This run uses the ASAP7 PDK with modified .lib files. The gates' delay, capacitance and power values were changed, so the results differ from those of the original ASAP7. The other PDK files (.lef, .gds, wire RC) are unchanged.

### src/rtl/io_cond_pkg.sv
// rtl/io_cond_pkg.sv - shared idle levels and default debounce length for the input conditioner
package io_cond_pkg;

    localparam logic BTN_IDLE = 1'b1;
    localparam logic SW_IDLE  = 1'b0;

    localparam int DEBOUNCE_10MS_50MHZ = 500000;

endpackage

### src/rtl/io_debounce_ch.sv
// rtl/io_debounce_ch.sv - one channel: two-flop synchroniser, stability counter, edge pulses
module io_debounce_ch
    import io_cond_pkg::*;
#(
    parameter logic IDLE_VAL        = SW_IDLE,
    parameter int   DEBOUNCE_CYCLES = DEBOUNCE_10MS_50MHZ,
    parameter int   CNT_W           = $clog2(DEBOUNCE_CYCLES)
) (
    input  logic i_clk,
    input  logic i_rst_n,
    input  logic i_raw,
    output logic o_level,
    output logic o_rise,
    output logic o_fall
);

    localparam logic [CNT_W-1:0] CNT_LAST = CNT_W'(DEBOUNCE_CYCLES - 1);
    localparam logic [CNT_W-1:0] CNT_ONE  = CNT_W'(1);

    logic             s1;
    logic             s2;
    logic [CNT_W-1:0] cnt;

    // Synchronise the raw pin, count consecutive disagreeing cycles, accept the new level
    // once the count completes; pulses are registered so they line up with the new level.
    always_ff @(posedge i_clk) begin
        if (!i_rst_n) begin
            s1      <= IDLE_VAL;
            s2      <= IDLE_VAL;
            o_level <= IDLE_VAL;
            cnt     <= '0;
            o_rise  <= 1'b0;
            o_fall  <= 1'b0;
        end else begin
            s1     <= i_raw;
            s2     <= s1;
            o_rise <= 1'b0;
            o_fall <= 1'b0;
            if (s2 == o_level) begin
                cnt <= '0;
            end else if (cnt != CNT_LAST) begin
                cnt <= cnt + CNT_ONE;
            end else begin
                o_level <= s2;
                cnt     <= '0;
                o_rise  <= s2;
                o_fall  <= ~s2;
            end
        end
    end

endmodule

### src/rtl/io_input_conditioner.sv
// rtl/io_input_conditioner.sv - debounced buttons/switches with edge pulses; IO_BTN_TOGGLE_EN adds o_btn_toggle
module io_input_conditioner
    import io_cond_pkg::*;
#(
    parameter int NUM_BTN         = 4,
    parameter int NUM_SW          = 4,
    parameter int DEBOUNCE_CYCLES = DEBOUNCE_10MS_50MHZ,
    parameter int CNT_W           = $clog2(DEBOUNCE_CYCLES)
) (
    input  logic               i_clk,
    input  logic               i_rst_n,
    input  logic [NUM_BTN-1:0] i_btn_raw,
    input  logic [NUM_SW-1:0]  i_sw_raw,
    output logic [NUM_BTN-1:0] o_io_btn,
    output logic [NUM_SW-1:0]  o_io_sw,
    output logic [NUM_BTN-1:0] o_btn_press,
    output logic [NUM_BTN-1:0] o_btn_release,
    output logic [NUM_SW-1:0]  o_sw_change
`ifdef IO_BTN_TOGGLE_EN
    ,
    output logic [NUM_BTN-1:0] o_btn_toggle
`endif
);

    logic [NUM_SW-1:0] sw_rise;
    logic [NUM_SW-1:0] sw_fall;

    // Buttons idle high: a falling debounced level is a press, a rising one a release.
    for (genvar i = 0; i < NUM_BTN; i++) begin : g_btn
        io_debounce_ch #(
            .IDLE_VAL        (BTN_IDLE),
            .DEBOUNCE_CYCLES (DEBOUNCE_CYCLES),
            .CNT_W           (CNT_W)
        ) u_ch (
            .i_clk   (i_clk),
            .i_rst_n (i_rst_n),
            .i_raw   (i_btn_raw[i]),
            .o_level (o_io_btn[i]),
            .o_rise  (o_btn_release[i]),
            .o_fall  (o_btn_press[i])
        );
    end

    // Switches idle low; either direction counts as a change.
    for (genvar i = 0; i < NUM_SW; i++) begin : g_sw
        io_debounce_ch #(
            .IDLE_VAL        (SW_IDLE),
            .DEBOUNCE_CYCLES (DEBOUNCE_CYCLES),
            .CNT_W           (CNT_W)
        ) u_ch (
            .i_clk   (i_clk),
            .i_rst_n (i_rst_n),
            .i_raw   (i_sw_raw[i]),
            .o_level (o_io_sw[i]),
            .o_rise  (sw_rise[i]),
            .o_fall  (sw_fall[i])
        );
    end

    assign o_sw_change = sw_rise | sw_fall;

`ifdef IO_BTN_TOGGLE_EN
    // Latched on/off per button: flips the cycle after each press pulse.
    always_ff @(posedge i_clk) begin
        if (!i_rst_n) begin
            o_btn_toggle <= '0;
        end else begin
            o_btn_toggle <= o_btn_toggle ^ o_btn_press;
        end
    end
`endif

endmodule
### config.mk
export PLATFORM = asap7
export DESIGN_NAME = io_input_conditioner
export DESIGN_NICKNAME = d
export VERILOG_FILES = /design/src/rtl/io_cond_pkg.sv /design/src/rtl/io_debounce_ch.sv /design/src/rtl/io_input_conditioner.sv
export SDC_FILE = /design/constraint.sdc
export NUM_CORES = 1
export LEC_CHECK = 0
export BUFFER_PORTS_ARGS = -buffer_cell BUFx2_ASAP7_75t_R
export CORE_UTILIZATION = 38
export CORNER = TC
export DETAILED_ROUTE_END_ITERATION = 8
export MAX_ROUTING_LAYER = M5
export PLACE_DENSITY = 0.63
export REMOVE_ABC_BUFFERS = 1
export SETUP_SLACK_MARGIN = 10.0
export SLEW_MARGIN = 15
export SYNTH_ARGS = -nofsm -noshare
export SYNTH_HDL_FRONTEND = slang
export SYNTH_SLANG_ARGS = --single-unit
export TC_NLDM_LIB_FILES = /design/modified/asap7sc7p5t_AO_RVT_TT_nldm_211120.lib /design/modified/asap7sc7p5t_INVBUF_RVT_TT_nldm_220122.lib /design/modified/asap7sc7p5t_OA_RVT_TT_nldm_211120.lib /design/modified/asap7sc7p5t_SIMPLE_RVT_TT_nldm_211120.lib /design/modified/asap7sc7p5t_SEQ_RVT_TT_nldm_220123.lib
### constraint.sdc
# times in ps, capacitances in fF
create_clock -name i_clk -period 285 [get_ports i_clk]
set_clock_uncertainty 5 [all_clocks]
set_input_delay 28.5 -clock i_clk [delete_from_list [all_inputs] [get_ports i_clk]]
set_output_delay 28.5 -clock i_clk [all_outputs]
set_load 1 [all_outputs]
### asap7_excerpts/config.mk
# Excerpt of asap7/config.mk
# The design's config.mk overrides what is set with ?=.
export DONT_USE_CELLS          = *x1p*_ASAP7* *xp*_ASAP7*
export DONT_USE_CELLS          += SDF* ICG*
export IO_PLACER_H             ?= M4
export IO_PLACER_V             ?= M5
export MIN_ROUTING_LAYER       ?= M2
export MIN_CLK_ROUTING_LAYER   ?= M4
export MAX_ROUTING_LAYER       ?= M7
### asap7_excerpts/tech.lef
# Excerpt of asap7/lef/asap7_tech_1x_201209.lef
LAYER M1
  TYPE ROUTING ;
  DIRECTION VERTICAL ;
  PITCH 0.036 ;
  WIDTH 0.018 ;
END M1
LAYER M2
  TYPE ROUTING ;
  DIRECTION HORIZONTAL ;
  WIDTH 0.018 ;
  PITCH 0.045 0.036 ;
END M2
LAYER M3
  TYPE ROUTING ;
  DIRECTION VERTICAL ;
  PITCH 0.036 ;
  WIDTH 0.018 ;
END M3
LAYER M4
  TYPE ROUTING ;
  DIRECTION HORIZONTAL ;
  PITCH 0.048 ;
  WIDTH 0.024 ;
END M4
LAYER M5
  TYPE ROUTING ;
  DIRECTION VERTICAL ;
  PITCH 0.048 ;
  WIDTH 0.024 ;
END M5
LAYER M6
  TYPE ROUTING ;
  DIRECTION HORIZONTAL ;
  PITCH 0.064 ;
  WIDTH 0.032 ;
END M6
LAYER M7
  TYPE ROUTING ;
  DIRECTION VERTICAL ;
  PITCH 0.064 ;
  WIDTH 0.032 ;
  TYPE ROUTING ;
  DIRECTION VERTICAL ;
END M7
# Excerpt of asap7/lef/asap7sc7p5t_28_R_1x_220121a.lef
SITE asap7sc7p5t
  CLASS CORE ;
  SIZE 0.054 BY 0.270 ;
END asap7sc7p5t
### asap7_excerpts/setRC.tcl
# Excerpt of asap7/setRC.tcl
# Resistance in kohm and capacitance in fF, per um of wire. Final timing uses extracted values instead.
set_layer_rc -layer M2 -resistance 4.62311E-02 -capacitance 1.84542E-01
set_layer_rc -layer M3 -resistance 3.63251E-02 -capacitance 1.53955E-01
set_layer_rc -layer M4 -resistance 2.03083E-02 -capacitance 1.89434E-01
set_layer_rc -layer M5 -resistance 1.93005E-02 -capacitance 1.71593E-01
set_layer_rc -layer M6 -resistance 1.18619E-02 -capacitance 1.76146E-01
set_layer_rc -layer M7 -resistance 1.25311E-02 -capacitance 1.47030E-01
set_wire_rc -signal -resistance 3.23151E-02 -capacitance 1.73323E-01
set_wire_rc -clock -resistance 5.13971E-02 -capacitance 1.44549E-01
### asap7_excerpts/modified/cells.lib
/* modified .lib (not the original values) */
/* Excerpt of the modified library that the flow read. Cells: for some kinds of gate, the type with
   the most instances after synthesis of the first run. Some cells of the worst setup path after
   layout of the first run are included. Delay tables are given for some arcs of that path, cut to
   the rows and columns near its slews and loads. Further tables are examples, with their first few
   index points only. All files have the units and conditions of the first. Everything else is left
   out. */
/* /design/modified/asap7sc7p5t_INVBUF_RVT_TT_nldm_220122.lib (modified) */
library (asap7sc7p5t_INVBUF_RVT_TT_nldm_211120) {
  delay_model : table_lookup;
  capacitive_load_unit (1,ff);
  leakage_power_unit : "1pW";
  time_unit : "1ps";
  voltage_unit : "1V";
  nom_voltage : 0.7;
  lu_table_template (delay_template_7x7_x1) {
    variable_1 : input_net_transition;
    variable_2 : total_output_net_capacitance;
  }
  cell (BUFx2_ASAP7_75t_R) {
    area : 0.0729;
    leakage_power () {
      value : 185.539;
    }
    pin (Y) {
      direction : output;
      function : "A";
    }
    pin (A) {
      direction : input;
      capacitance : 0.560993;
    }
  }
  cell (BUFx3_ASAP7_75t_R) {
    area : 0.08748;
    pin (Y) {
      direction : output;
      function : "A";
      timing () {
        related_pin : "A";
        timing_sense : positive_unate;
        timing_type : combinational;
        cell_fall (delay_template_7x7_x1) {
          index_1 ("20, 40");
          index_2 ("1.44, 2.88, 5.76, 11.52");
          values ( \
            "13.4337, 14.7842, 17.0634, 21.0304", \
            "17.2194, 18.6401, 20.9949, 25.0803" \
          );
        }
      }
    }
    pin (A) {
      direction : input;
      capacitance : 0.661069;
    }
  }
  cell (INVx1_ASAP7_75t_R) {
    area : 0.04374;
    leakage_power () {
      value : 78.7846;
    }
    pin (Y) {
      direction : output;
      function : "!A";
      timing () {
        related_pin : "A";
        timing_sense : negative_unate;
        timing_type : combinational;
        cell_rise (delay_template_7x7_x1) {
          index_1 ("5, 10, 20");
          index_2 ("0.72, 1.44, 2.88");
          values ( \
            "4.42058, 6.2984, 9.96832", \
            "5.56759, 7.43418, 11.0803", \
            "7.41965, 9.7719, 13.5453" \
          );
        }
      }
    }
    pin (A) {
      direction : input;
      capacitance : 0.706718;
    }
  }
}
/* /design/modified/asap7sc7p5t_OA_RVT_TT_nldm_211120.lib (modified) */
library (asap7sc7p5t_OA_RVT_TT_nldm_211120) {
  lu_table_template (delay_template_7x7_x1) {
    variable_1 : input_net_transition;
    variable_2 : total_output_net_capacitance;
  }
  cell (OAI21x1_ASAP7_75t_R) {
    area : 0.11664;
    leakage_power () {
      value : 131.68;
    }
    pin (Y) {
      direction : output;
      function : "(!A1 * !A2) + (!B)";
      timing () {
        related_pin : "A1";
        timing_sense : negative_unate;
        timing_type : combinational;
        cell_rise (delay_template_7x7_x1) {
          index_1 ("5, 10");
          index_2 ("0.72, 1.44");
          values ( \
            "5.26912, 6.72251", \
            "6.04279, 7.51077" \
          );
        }
      }
    }
    pin (A1) {
      direction : input;
      capacitance : 1.14577;
    }
    pin (A2) {
      direction : input;
      capacitance : 0.981072;
    }
    pin (B) {
      direction : input;
      capacitance : 1.28821;
    }
  }
}
/* /design/modified/asap7sc7p5t_SIMPLE_RVT_TT_nldm_211120.lib (modified) */
library (asap7sc7p5t_SIMPLE_RVT_TT_nldm_211120) {
  lu_table_template (delay_template_7x7_x1) {
    variable_1 : input_net_transition;
    variable_2 : total_output_net_capacitance;
  }
  power_lut_template (power_template_7x7_x1) {
    variable_1 : input_transition_time;
    variable_2 : total_output_net_capacitance;
  }
  cell (AND3x1_ASAP7_75t_R) {
    area : 0.08748;
    leakage_power () {
      value : 77.5852;
    }
    pin (Y) {
      direction : output;
      function : "(A * B * C)";
      internal_power () {
        related_pin : "C";
        rise_power (power_template_7x7_x1) {
          index_1 ("5, 10, 20");
          index_2 ("0.72, 1.44, 2.88");
          values ( \
            "0.132687, 0.138475, 0.144696", \
            "0.128323, 0.133846, 0.140104", \
            "0.121891, 0.126902, 0.13001" \
          );
        }
      }
    }
    pin (A) {
      direction : input;
      capacitance : 0.57796;
    }
    pin (B) {
      direction : input;
      capacitance : 0.541955;
    }
    pin (C) {
      direction : input;
      capacitance : 0.541244;
    }
  }
  cell (AND3x2_ASAP7_75t_R) {
    area : 0.10206;
    pin (Y) {
      direction : output;
      function : "(A * B * C)";
      timing () {
        related_pin : "B";
        timing_sense : positive_unate;
        timing_type : combinational;
        cell_fall (delay_template_7x7_x1) {
          index_1 ("10, 20, 40");
          index_2 ("1.44, 2.88");
          values ( \
            "16.5854, 19.0742", \
            "19.7388, 22.3019", \
            "25.1252, 27.7887" \
          );
        }
      }
    }
    pin (A) {
      direction : input;
      capacitance : 0.578649;
    }
    pin (B) {
      direction : input;
      capacitance : 0.539789;
    }
    pin (C) {
      direction : input;
      capacitance : 0.572432;
    }
  }
  cell (NAND2x1_ASAP7_75t_R) {
    area : 0.08748;
    leakage_power () {
      value : 140.503;
    }
    pin (Y) {
      direction : output;
      function : "(!A) + (!B)";
      timing () {
        related_pin : "A";
        timing_sense : negative_unate;
        timing_type : combinational;
        cell_rise (delay_template_7x7_x1) {
          index_1 ("5, 10, 20");
          index_2 ("0.72, 1.44, 2.88");
          values ( \
            "5.39609, 6.93748, 9.94386", \
            "6.2881, 7.88008, 10.8764", \
            "8.19036, 9.75234, 12.7858" \
          );
        }
      }
      internal_power () {
        related_pin : "B";
        rise_power (power_template_7x7_x1) {
          index_1 ("5, 10, 20");
          index_2 ("0.72, 1.44");
          values ( \
            "0.190017, 0.197576", \
            "0.182542, 0.188464", \
            "0.175147, 0.179653" \
          );
        }
      }
    }
    pin (A) {
      direction : input;
      capacitance : 0.891165;
    }
    pin (B) {
      direction : input;
      capacitance : 0.891298;
    }
  }
  cell (NOR2x1_ASAP7_75t_R) {
    area : 0.08748;
    leakage_power () {
      value : 104.22;
    }
    pin (Y) {
      direction : output;
      function : "(!A * !B)";
      timing () {
        related_pin : "A";
        timing_sense : negative_unate;
        timing_type : combinational;
        cell_rise (delay_template_7x7_x1) {
          index_1 ("5, 10, 20");
          index_2 ("0.72, 1.44, 2.88");
          values ( \
            "5.60268, 7.29635, 10.6329", \
            "6.51035, 8.2174, 11.5713", \
            "7.95149, 9.85099, 13.2229" \
          );
        }
      }
    }
    pin (A) {
      direction : input;
      capacitance : 1.02139;
    }
    pin (B) {
      direction : input;
      capacitance : 1.03752;
    }
  }
  cell (OR3x1_ASAP7_75t_R) {
    area : 0.08748;
    leakage_power () {
      value : 127.435;
    }
    pin (Y) {
      direction : output;
      function : "(A) + (B) + (C)";
      timing () {
        related_pin : "C";
        timing_sense : positive_unate;
        timing_type : combinational;
        cell_fall (delay_template_7x7_x1) {
          index_1 ("5, 10, 20");
          index_2 ("0.72, 1.44");
          values ( \
            "25.7238, 29.0128", \
            "26.7481, 30.0571", \
            "28.6695, 31.974" \
          );
        }
      }
    }
    pin (A) {
      direction : input;
      capacitance : 0.490952;
    }
    pin (B) {
      direction : input;
      capacitance : 0.459041;
    }
    pin (C) {
      direction : input;
      capacitance : 0.459279;
    }
  }
  cell (OR5x1_ASAP7_75t_R) {
    area : 0.11664;
    pin (Y) {
      direction : output;
      function : "(A) + (B) + (C) + (D) + (E)";
      timing () {
        related_pin : "D";
        timing_sense : positive_unate;
        timing_type : combinational;
        cell_fall (delay_template_7x7_x1) {
          index_1 ("5, 10, 20, 40");
          index_2 ("0.72, 1.44, 2.88");
          values ( \
            "41.1155, 45.2746, 51.9758", \
            "42.1598, 46.34, 53.0136", \
            "44.0191, 48.1828, 54.8794", \
            "47.2844, 51.4603, 58.1372" \
          );
        }
      }
      timing () {
        related_pin : "E";
        timing_sense : positive_unate;
        timing_type : combinational;
        cell_fall (delay_template_7x7_x1) {
          index_1 ("10, 20");
          index_2 ("0.72, 1.44, 2.88");
          values ( \
            "42.8077, 46.9669, 53.6699", \
            "44.5416, 48.7056, 55.4031" \
          );
        }
      }
    }
    pin (A) {
      direction : input;
      capacitance : 0.428829;
    }
    pin (B) {
      direction : input;
      capacitance : 0.389824;
    }
    pin (C) {
      direction : input;
      capacitance : 0.388445;
    }
    pin (D) {
      direction : input;
      capacitance : 0.388968;
    }
    pin (E) {
      direction : input;
      capacitance : 0.419934;
    }
  }
  cell (XOR2x2_ASAP7_75t_R) {
    area : 0.16038;
    leakage_power () {
      value : 253.653;
    }
    pin (Y) {
      direction : output;
      function : "(A * !B) + (!A * B)";
      timing () {
        related_pin : "A";
        timing_sense : positive_unate;
        timing_type : combinational;
        when : "!B";
        cell_rise (delay_template_7x7_x1) {
          index_1 ("5, 10, 20");
          index_2 ("1.44, 2.88");
          values ( \
            "15.9022, 18.5991", \
            "16.7349, 19.43", \
            "18.279, 20.9615" \
          );
        }
      }
    }
    pin (A) {
      direction : input;
      capacitance : 0.755086;
    }
    pin (B) {
      direction : input;
      capacitance : 0.797065;
    }
  }
}
/* /design/modified/asap7sc7p5t_SEQ_RVT_TT_nldm_220123.lib (modified) */
library (asap7sc7p5t_SEQ_RVT_TT_nldm_220123) {
  lu_table_template (delay_template_7x7) {
    variable_1 : input_net_transition;
    variable_2 : total_output_net_capacitance;
  }
  power_lut_template (passive_power_template_7x1) {
    variable_1 : input_transition_time;
  }
  cell (DFFHQNx1_ASAP7_75t_R) {
    area : 0.2916;
    leakage_power () {
      value : 209.061;
    }
    pin (QN) {
      direction : output;
      function : "IQN";
      timing () {
        related_pin : "CLK";
        timing_sense : non_unate;
        timing_type : rising_edge;
        cell_fall (delay_template_7x7) {
          index_1 ("10, 20");
          index_2 ("1.44, 2.88, 5.76, 11.52");
          values ( \
            "43.4642, 50.367, 60.6811, 77.8011", \
            "46.1807, 53.0821, 63.3988, 80.5248" \
          );
        }
      }
    }
    pin (CLK) {
      direction : input;
      capacitance : 0.441504;
      internal_power () {
        when : "(!D * !QN)";
        fall_power (passive_power_template_7x1) {
          index_1 ("5, 10");
          values ( \
            "0.682866, 0.678782" \
          );
        }
      }
    }
    pin (D) {
      direction : input;
      capacitance : 0.519704;
    }
    ff (IQN,IQNN) {
      clocked_on : "CLK";
      next_state : "!D";
    }
  }
}
The following results are with the modified .lib, not the original.
# Word level (Yosys, flattened, before mapping)
# Cells that the tools add are included.
[classes]
addsub = 8
mul = 0
div_mod_pow = 0
magnitude_cmp = 0
n_eq_ne = 16
n_shift = 0
mux = 0
bitwise = 26
reduce_logical = 24
[op_table]
columns = ["op", "n"]
rows = [
  ["$add A19 B1 Y19 const B", 8],
  ["$ne A19 B19 Y1 const B", 8],
  ["$reduce_or A3 Y1", 16],
  ["$not A1 Y1", 25],
  ["$reduce_and A2 Y1", 8],
  ["$eq A1 B1 Y1", 8],
  ["$or A4 B4 Y4", 1],
]
[word_totals]
reg_bits = 192
latchBits = 0
mem_bits_rw = 0
romBits = 0
in_bits = 10
output_inout_bits = 20
mem_count = 0

# Logic depth before layout (Yosys ltp)
# Gate-level depths: netlist of the first run.
[logic_depth]
word_depth = 3
depth_mapped = 8

# By module
# From an unflattened synthesis of the first run, not the netlist that was laid out.
[hier_totals]
cells_unflattened = 877
hier_area_um2 = 122.632
[modules_own_cells]
columns = ["module", "instances", "cells_per_inst", "area_each_um2", "seq_area_each_um2"]
rows = [
  ["io_debounce_ch (g_btn[0].u_ch ...)", 4, 113, 15.819, 6.998],
  ["io_debounce_ch (g_sw[0].u_ch ...)", 3, 103, 14.332, 6.998],
  ["io_debounce_ch (g_sw[3].u_ch)", 1, 108, 15.659, 6.998],
  ["io_input_conditioner", 1, 8, 0.700, 0.000],
]

# Worst setup path before layout of the first run
# No wires, ideal clock.
[synth_timing]
path_kind = "register to register"
start = "register g_sw[0].u_ch.cnt[0]"
end = "register g_sw[0].u_ch.cnt[17]"
setup_ps = 12.3
arrival_time_ps = 256.0
t_required_ps = 267.7
path_slack_ps = 11.7
path_stages_with_launch = 8
synth_period_minus_slack_ps = 273.3
cell_sequence = "DFFHQNx1 > OR5x1 > BUFx2 > OR5x1 > BUFx2 > OR5x1 > XOR2x2 > AND2x2"
[synth_via]
elab_chain_len = 3
elab_cells_between_ends = 4
classes_between = "add/sub: 1; eq/ne: 1; bitwise: 1; reduce/logical: 1"
[synth_rtl]
columns = ["item", "line", "text"]
rows = [
  ["start: declaration", "io_debounce_ch.sv:22", "logic [CNT_W-1:0] cnt;"],
  ["start signal: assignment", "io_debounce_ch.sv:42", "cnt <= cnt + CNT_ONE;"],
  ["parallel branches: the longest is 3 deep, another holds $add A19 B1 Y19", "n/a", ""],
]
# Several ways; the timed one is not identified.
# A chain may end at the register's enable or synchronous reset.

# Worst setup path in the final report of the first run
[layout_timing]
start = "register g_sw[1].u_ch.cnt[1]"
end = "register g_sw[1].u_ch.cnt[18]"
[layout_via]
elab_chain_len = 3
elab_cells_between_ends = 4
classes_between = "add/sub: 1; eq/ne: 1; bitwise: 1; reduce/logical: 1"
[layout_rtl]
columns = ["item", "line"]
rows = [
  ["start: declaration", "io_debounce_ch.sv:22"],
  ["start signal: assignment", "io_debounce_ch.sv:42"],
  ["parallel branches: the longest is 3 deep, another holds $add A19 B1 Y19", "n/a"],
]
# Several ways; the timed one is not identified.

# Cells and area after synthesis of the first run, for the excerpt's cell types
[synth_cells_by_type]
columns = ["cell_type", "n", "total_area_um2"]
rows = [
  ["DFFHQNx1", 192, 55.987],
  ["AND3x1", 131, 11.460],
  ["NAND2x1", 105, 9.185],
  ["INVx1", 64, 2.799],
  ["OR3x1", 48, 4.199],
  ["BUFx2", 41, 2.989],
  ["XOR2x2", 34, 5.453],
  ["OAI21x1", 34, 3.966],
  ["OR5x1", 28, 3.266],
  ["NOR2x1", 13, 1.137],
  ["BUFx3", 3, 0.262],
  ["AND3x2", 2, 0.204],
  ["other types (10)", 155, 15.163],
  ["total", 850, 116.071],
]

# Worst setup path after layout of the first run, arc by arc
# Loads are pin plus wire capacitance. Wire resistance can move a delay away from a plain table lookup.
[layout_launch]
path_kind = "register to register"
launch_clk_at_ps = 50.4
[layout_path_arcs]
columns = ["cell_type", "arc", "edges", "input_wire_delay_ps", "input_transition_ps", "output_load_fF", "arc_delay_ps"]
rows = [
  ["DFFHQNx1", "CLK to QN", "rise to fall", 0.0, 10.1, 3.05, 50.9],
  ["OR5x1", "B to Y", "fall to fall", 0.2, 30.3, 1.24, 45.0],
  ["OR5x1", "D to Y", "fall to fall", 0.1, 18.5, 1.25, 46.8],
  ["OR5x1", "E to Y", "fall to fall", 0.0, 18.6, 1.53, 48.8],
  ["BUFx3", "A to Y", "fall to fall", 0.1, 20.6, 3.85, 15.5],
  ["OR3x1", "C to Y", "fall to fall", 0.2, 8.6, 0.71, 26.4],
  ["AND3x2", "B to Y", "fall to fall", 0.1, 11.0, 0.71, 15.6],
]
[layout_capture]
arrival_time_ps = 300.2
t_required_ps = 326.3
path_slack_ps = 26.1

The following results are with the modified .lib, not the original.
==> results of run 1 <==
## layout make-up
class	count	area, sq um	share of cell area
clock buffers	20	3.689	0.02899
clock inverters	12	1.094	0.008593
inverters	64	2.799	0.02200
multi-input cells	550	54.03	0.4246
flip-flops and latches	192	55.99	0.4400
well taps	128	3.732	0.02933
repair buffers	76	5.919	0.04652
## cell families (layout without fill, tap and decap cells)
| logic type | after synthesis | count (layout) |
|---|---|---|
| simple gates | 468 | 468 |
| flops | 192 | 192 |
| buf+inv | 108 | 172 |
| compound gates | 43 | 43 |
| xor+xnor | 39 | 39 |
## through the flow
step | TNS (ps) | setup slack, ps
global route | 0 | 21.47
finish | 0 | 26.05
floorplan | -1.170 | -1.170
global placement | 0 | 30.89
detailed placement | 0 | 28.44
CTS | 0 | 25.52
## critical path, delay by kind of cell (launching register included)
kind	cells	cell delay (ps)
AND/OR/NAND/NOR	5	183
flip-flops	1	51
buffers and inverters	1	16
## path summary, 6_finish.rpt
check / start / endpoint / slack, ps / cells after the start
max: g_sw[1].u_ch.cnt[1] / g_sw[1].u_ch.cnt[18] / 26 / 6
max reg2reg: g_sw[1].u_ch.cnt[1] / g_sw[1].u_ch.cnt[18] / 26 / 6
min: i_sw_raw[2] / g_sw[2].u_ch.s1 / 5 / 4
min reg2reg: g_btn[2].u_ch.s1 / g_btn[2].u_ch.s2 / 26 / 1
## layer usage
layer	routed length [microns]	global-route usage	vias up
M5	18	0.01045	0
M4	69	0.01940	20
M3	713	0.09404	158
M1	-	-	2968
M2	765	0.1320	3586
M6	0	-	0
M7	0	-	-
## power by group
part	total [uW]	switching (uW)	internal, uW
registers	968	2.93	965
clock network	556	297	260
logic	27.9	13.1	14.7
total	1550	313	1240
## placed cells by master (no fill, tap or decap), types with 5 or more instances in the layout
master    instances
AND2x2           54
AND3x1          131
AND4x1           11
BUFx10           16
BUFx2            52
BUFx3            26
DFFHQNx1        192
INVx1            64
NAND2x1         105
NOR2x1           13
OA211x2           9
OAI21x1          34
OR2x2            38
OR3x1            48
OR4x1            31
OR5x1            28
XNOR2x2           5
XOR2x2           34
## repair_timing
action / in CTS / in global routing
endpoints found under the setup margin: 0 / 0
endpoints found under the hold margin: 8 / 2
gates resized for setup: 0 / 0
hold buffers: 20 / 1
==> results.yml, run 1 <==
floorplan:
  die_h_microns: 19.48
  num_rows: 64
  die_w_microns: 19.48
  initial_core_util: 0.3851
  placeableCoreArea_sq_um: 301.4
  die_area_sq_um: 379.4
  io_pins: 30
timing:
  hold_viol: 0
  rsz0062_at_grt: "false"
  final-setup-viol-count: 0
  post-route-period-util: 0.9086
  slew_violations: 0
  fin_hold_ws_ps: 4.520
  fmax_mhz: 3862
  worst_slew_pin_slew_ps: 81.37
  relSlewSlack: 0.7457
  period_minus_slack_ps: 258.9
clocking:
  clkSinkCount: 192
  insertion_delay_ps: 52
  cts_root_buf: "BUFx4"
  cts_made_buffers: 17
  clkTransAtPathRegs_ps: 11
  cts_max_path_buffers: 2
  cts_tree: "built"
  cts_setup_buffers: 0
  ctsHtreeMaxLevel: 4
outcome:
  status: "finished, final reports clean"
power_and_ir_drop:
  powerDensity_nw_per_um2: 12190
  leakage_uw: 0.1271
  power.total_uw: 1552
  peakVddDrop_mv: 4.317
global_routing:
  grt_pass1_wl_microns: 2714
  grt_pass1_vias: 6293
  grt_usage: 0.06785
  grt_max_degree: 26
  grt_overflow: 0
logic_synthesis:
  synth-compound-area-share: 0.04321
  syn-instance-count: 850
  ys_ff_latch: 192
  synth_comb_area_leader: "simple AND/OR/NAND/NOR gates"
  synth_top_flop_cell: "DFFHQNx1"
  yosysSeqAreaShare: 0.4824
  yosys.area_share.simple: 0.3684
  syn_area_sq_um: 116.1
  yosysWarnings: 1
  yosysUniqueCellTypes: 22
  synthAdderAreaFrac: 0
  avgSynthCellArea_sq_um: 0.1366
  synthMostInstantiatedCell: "DFFHQNx1"
  synth_commonest_cells: "DFFHQNx1 (192), AND3x1 (131), NAND2x1 (105), INVx1 (64), AND2x2 (54)"
  synth-xor-area-share: 0.05389
  ys_top_cells_by_area: "DFFHQNx1 (48%), AND3x1 (9.9%), NAND2x1 (7.9%)"
  async_reset_ff_frac: 0
  synth_area_leader_cell: "DFFHQNx1"
  yosys.area.top_type_share: 0.4824
drt:
  via_count: 6732
  drc_errors: 0
  via_per_inst: 6.461
  first_pass_iters: 4
  wl_microns: 1567
  detail-route-antenna-nets: 0
  drt-wirelength-per-cell_microns: 1.504
  drtIter0Drc: 171
min_path:
  hold_class: "input pin to flip-flop"
worst_setup_path:
  crit_chain: "OR5x1 > OR5x1 > OR5x1 > BUFx3 > OR3x1 > AND3x2"
  worst_path_max_delay_cell: "DFFHQNx1"
  crit_required_ps: 326
  end_kind: "flip-flop"
  arrival_ps: 300
  crit_type: "flip-flop to flip-flop"
  cpPeakStageDelay_ps: 51
  cp-start-kind: "flip-flop"
  worst-path-max-fanout: 5
  crit_path_frequent_cell: "OR5x1"
flow_run:
  max_cap_violations: 0
final_layout:
  final_nets: 911
  finish.instance_area_sq_um: 127.3
  stdcell_count: 1042
  reg_top3: "g_btn.u_ch.cnt (76), g_sw.u_ch.cnt (76)"
  fillers: 1436
  diodes: 0
  area_growth_pct: 9.635
  postLayoutCoreUtil: 0.4222
  drive_gt1_frac: 0.2746
place:
  routabilityCongestion: 0.5526
  place_area_sq_um: 120.9
  dp.cells: 989
  io_buffer_count: 29
  dp_hpwl_microns: 1093
(Power assumes the default switching activity.)
==> run 2, diff against run 1 <==
Settings changed: HOLD_SLACK_MARGIN set to 6.0.
The following results are with the modified .lib, not the original.
==> results.yml, run 2 (synthesis results as in run 1) <==
worst_setup_path:
  arrival_ps: 299
  end_kind: "flip-flop"
  crit_type: "flip-flop to flip-flop"
  timing.rr.start: "g_sw[3].u_ch.cnt[1]"
  cp-start-kind: "flip-flop"
  r2r_end: "g_sw[3].u_ch.cnt[13]"
  ff2ff_path_depth: 5
  crit_start: "g_sw[3].u_ch.cnt[1]"
  reg2reg_slack_ps: 26
  crit_required_ps: 325
  worst-path-max-fanout: 14
final_layout:
  final_nets: 918
  final_common_cell: "DFFHQNx1"
  drive_gt1_frac: 0.2801
  diodes: 0
  final_cell_mix: "DFFHQNx1 (192), AND3x1 (131), NAND2x1 (105)"
  reg_top3: "g_btn.u_ch.cnt (76), g_sw.u_ch.cnt (76)"
  finish.instance_area_sq_um: 127.8
  area_growth_pct: 10.07
clocking:
  cts_setup_buffers: 0
  ctsHtreeMaxLevel: 4
  insertion_delay_ps: 52
  clkSinkCount: 192
  cts-resized-gates: 0
  cts_tree: "built"
  cts_root_buf: "BUFx4"
  cts_made_buffers: 17
  clkTransAtPathRegs_ps: 12
  cts_max_path_buffers: 2
global_routing:
  grt_max_degree: 26
  grt_pass1_vias: 6348
  grt_pass1_wl_microns: 2729
  grt_overflow: 0
  grt_usage: 0.06818
drt:
  drt-wirelength-per-cell_microns: 1.500
  drc_errors: 0
  first_pass_iters: 4
  detail-route-antenna-nets: 0
  via_per_inst: 6.454
  drtIter0Drc: 180
  via_count: 6770
  wl_microns: 1573
timing:
  period_minus_slack_ps: 258.6
  rsz0062_at_grt: "false"
  post-route-period-util: 0.9074
  relSlewSlack: 0.7474
  worst_slew_pin_slew_ps: 80.83
  slew_violations: 0
  hold_viol: 0
  final-setup-viol-count: 0
  fmax_mhz: 3867
power_and_ir_drop:
  peakVddDrop_mv: 4.317
  power.total_uw: 1553
  leakage_uw: 0.1280
  powerDensity_nw_per_um2: 12160
min_path:
  hold_class: "input pin to flip-flop"
  hold_depth: 6
  whs_endpoint: "g_btn[1].u_ch.s1"
  hp-start: "i_btn_raw[1]"
floorplan:
  die_area_sq_um: 379.4
  io_pins: 30
  die_w_microns: 19.48
  placeableCoreArea_sq_um: 301.4
  num_rows: 64
  initial_core_util: 0.3851
  die_h_microns: 19.48
place:
  dp_hpwl_microns: 1093
  routabilityCongestion: 0.5526
  io_buffer_count: 29
  place_area_sq_um: 120.9
flow_run:
  max_cap_violations: 0
outcome:
  status: "finished, final reports clean"
## run 2: cell count changes in the layout (fill, tap and decap cells not counted)
| cell | before | now |
|---|---|---|
| BUFx2 | 52 | 59 |
## run 2: where the power goes
group	internal, uW	total, uW	switching [uW]
Sequential	965	968	2.93
Clock	260	556	297
Combinational	15.8	29.3	13.5
Total	1240	1550	313
## run 2: per-layer routing
metal	up-vias	wire, microns	track usage
M7	-	0	-
M4	20	65	0.01940
M3	147	715	0.09537
M5	0	17	0.01013
M6	0	0	-
M2	3621	774	0.1320
M1	2982	-	-
## run 2: how the worst max path moves through the flow
stage                            end  slack (ps)  cells past startpoint
5_1_grt        g_btn[1].u_ch.cnt[17]          21                      5
6_report        g_sw[3].u_ch.cnt[13]          26                      5
4_1_cts         g_sw[1].u_ch.cnt[18]          26                      6
3_5_place_dp    g_sw[1].u_ch.cnt[18]          28                      6
3_3_place_gp    g_sw[0].u_ch.cnt[17]          31                      5
2_1_floorplan   g_sw[1].u_ch.cnt[16]          -1                      5
## run 2: worst max-delay path, cell delays in order, from the launching register on
cell	delay (ps)
DFFHQNx1	51
OR5x1	48
OR5x1	44
OR5x1	53
AND2x4	28
AND2x2	21
## run 2: cell type report
type                       instances  area (sq um)
timing repair buffer              83         6.430
sequential                       192         55.99
clock buffer                      20         3.689
clock inverter                    12         1.094
fill                            1438         173.6
inverter                          64         2.799
tap                              128         3.732
multi-input combinational        550         54.03
## run 2: metrics by stage
stage                     setup TNS (ps)    util  instances  setup WS [ps]  hold slack, ps
after global placement                 0  0.4013        989          30.89           28.68
after floorplan                   -1.170       -        806         -1.170           17.06
final                                  0  0.4239       1049          26.39           7.521
after detailed placement               0  0.4013        989          28.44           28.84
after global routing                   0  0.4239       1049          21.47           6.997
after CTS                              0  0.4239       1049          25.52           6.191
## run 2: what timing repair did
action,4_1_cts,5_1_grt
endpoints found under the hold margin,16,0
endpoints found under the setup margin,0,0
hold buffers,28,0
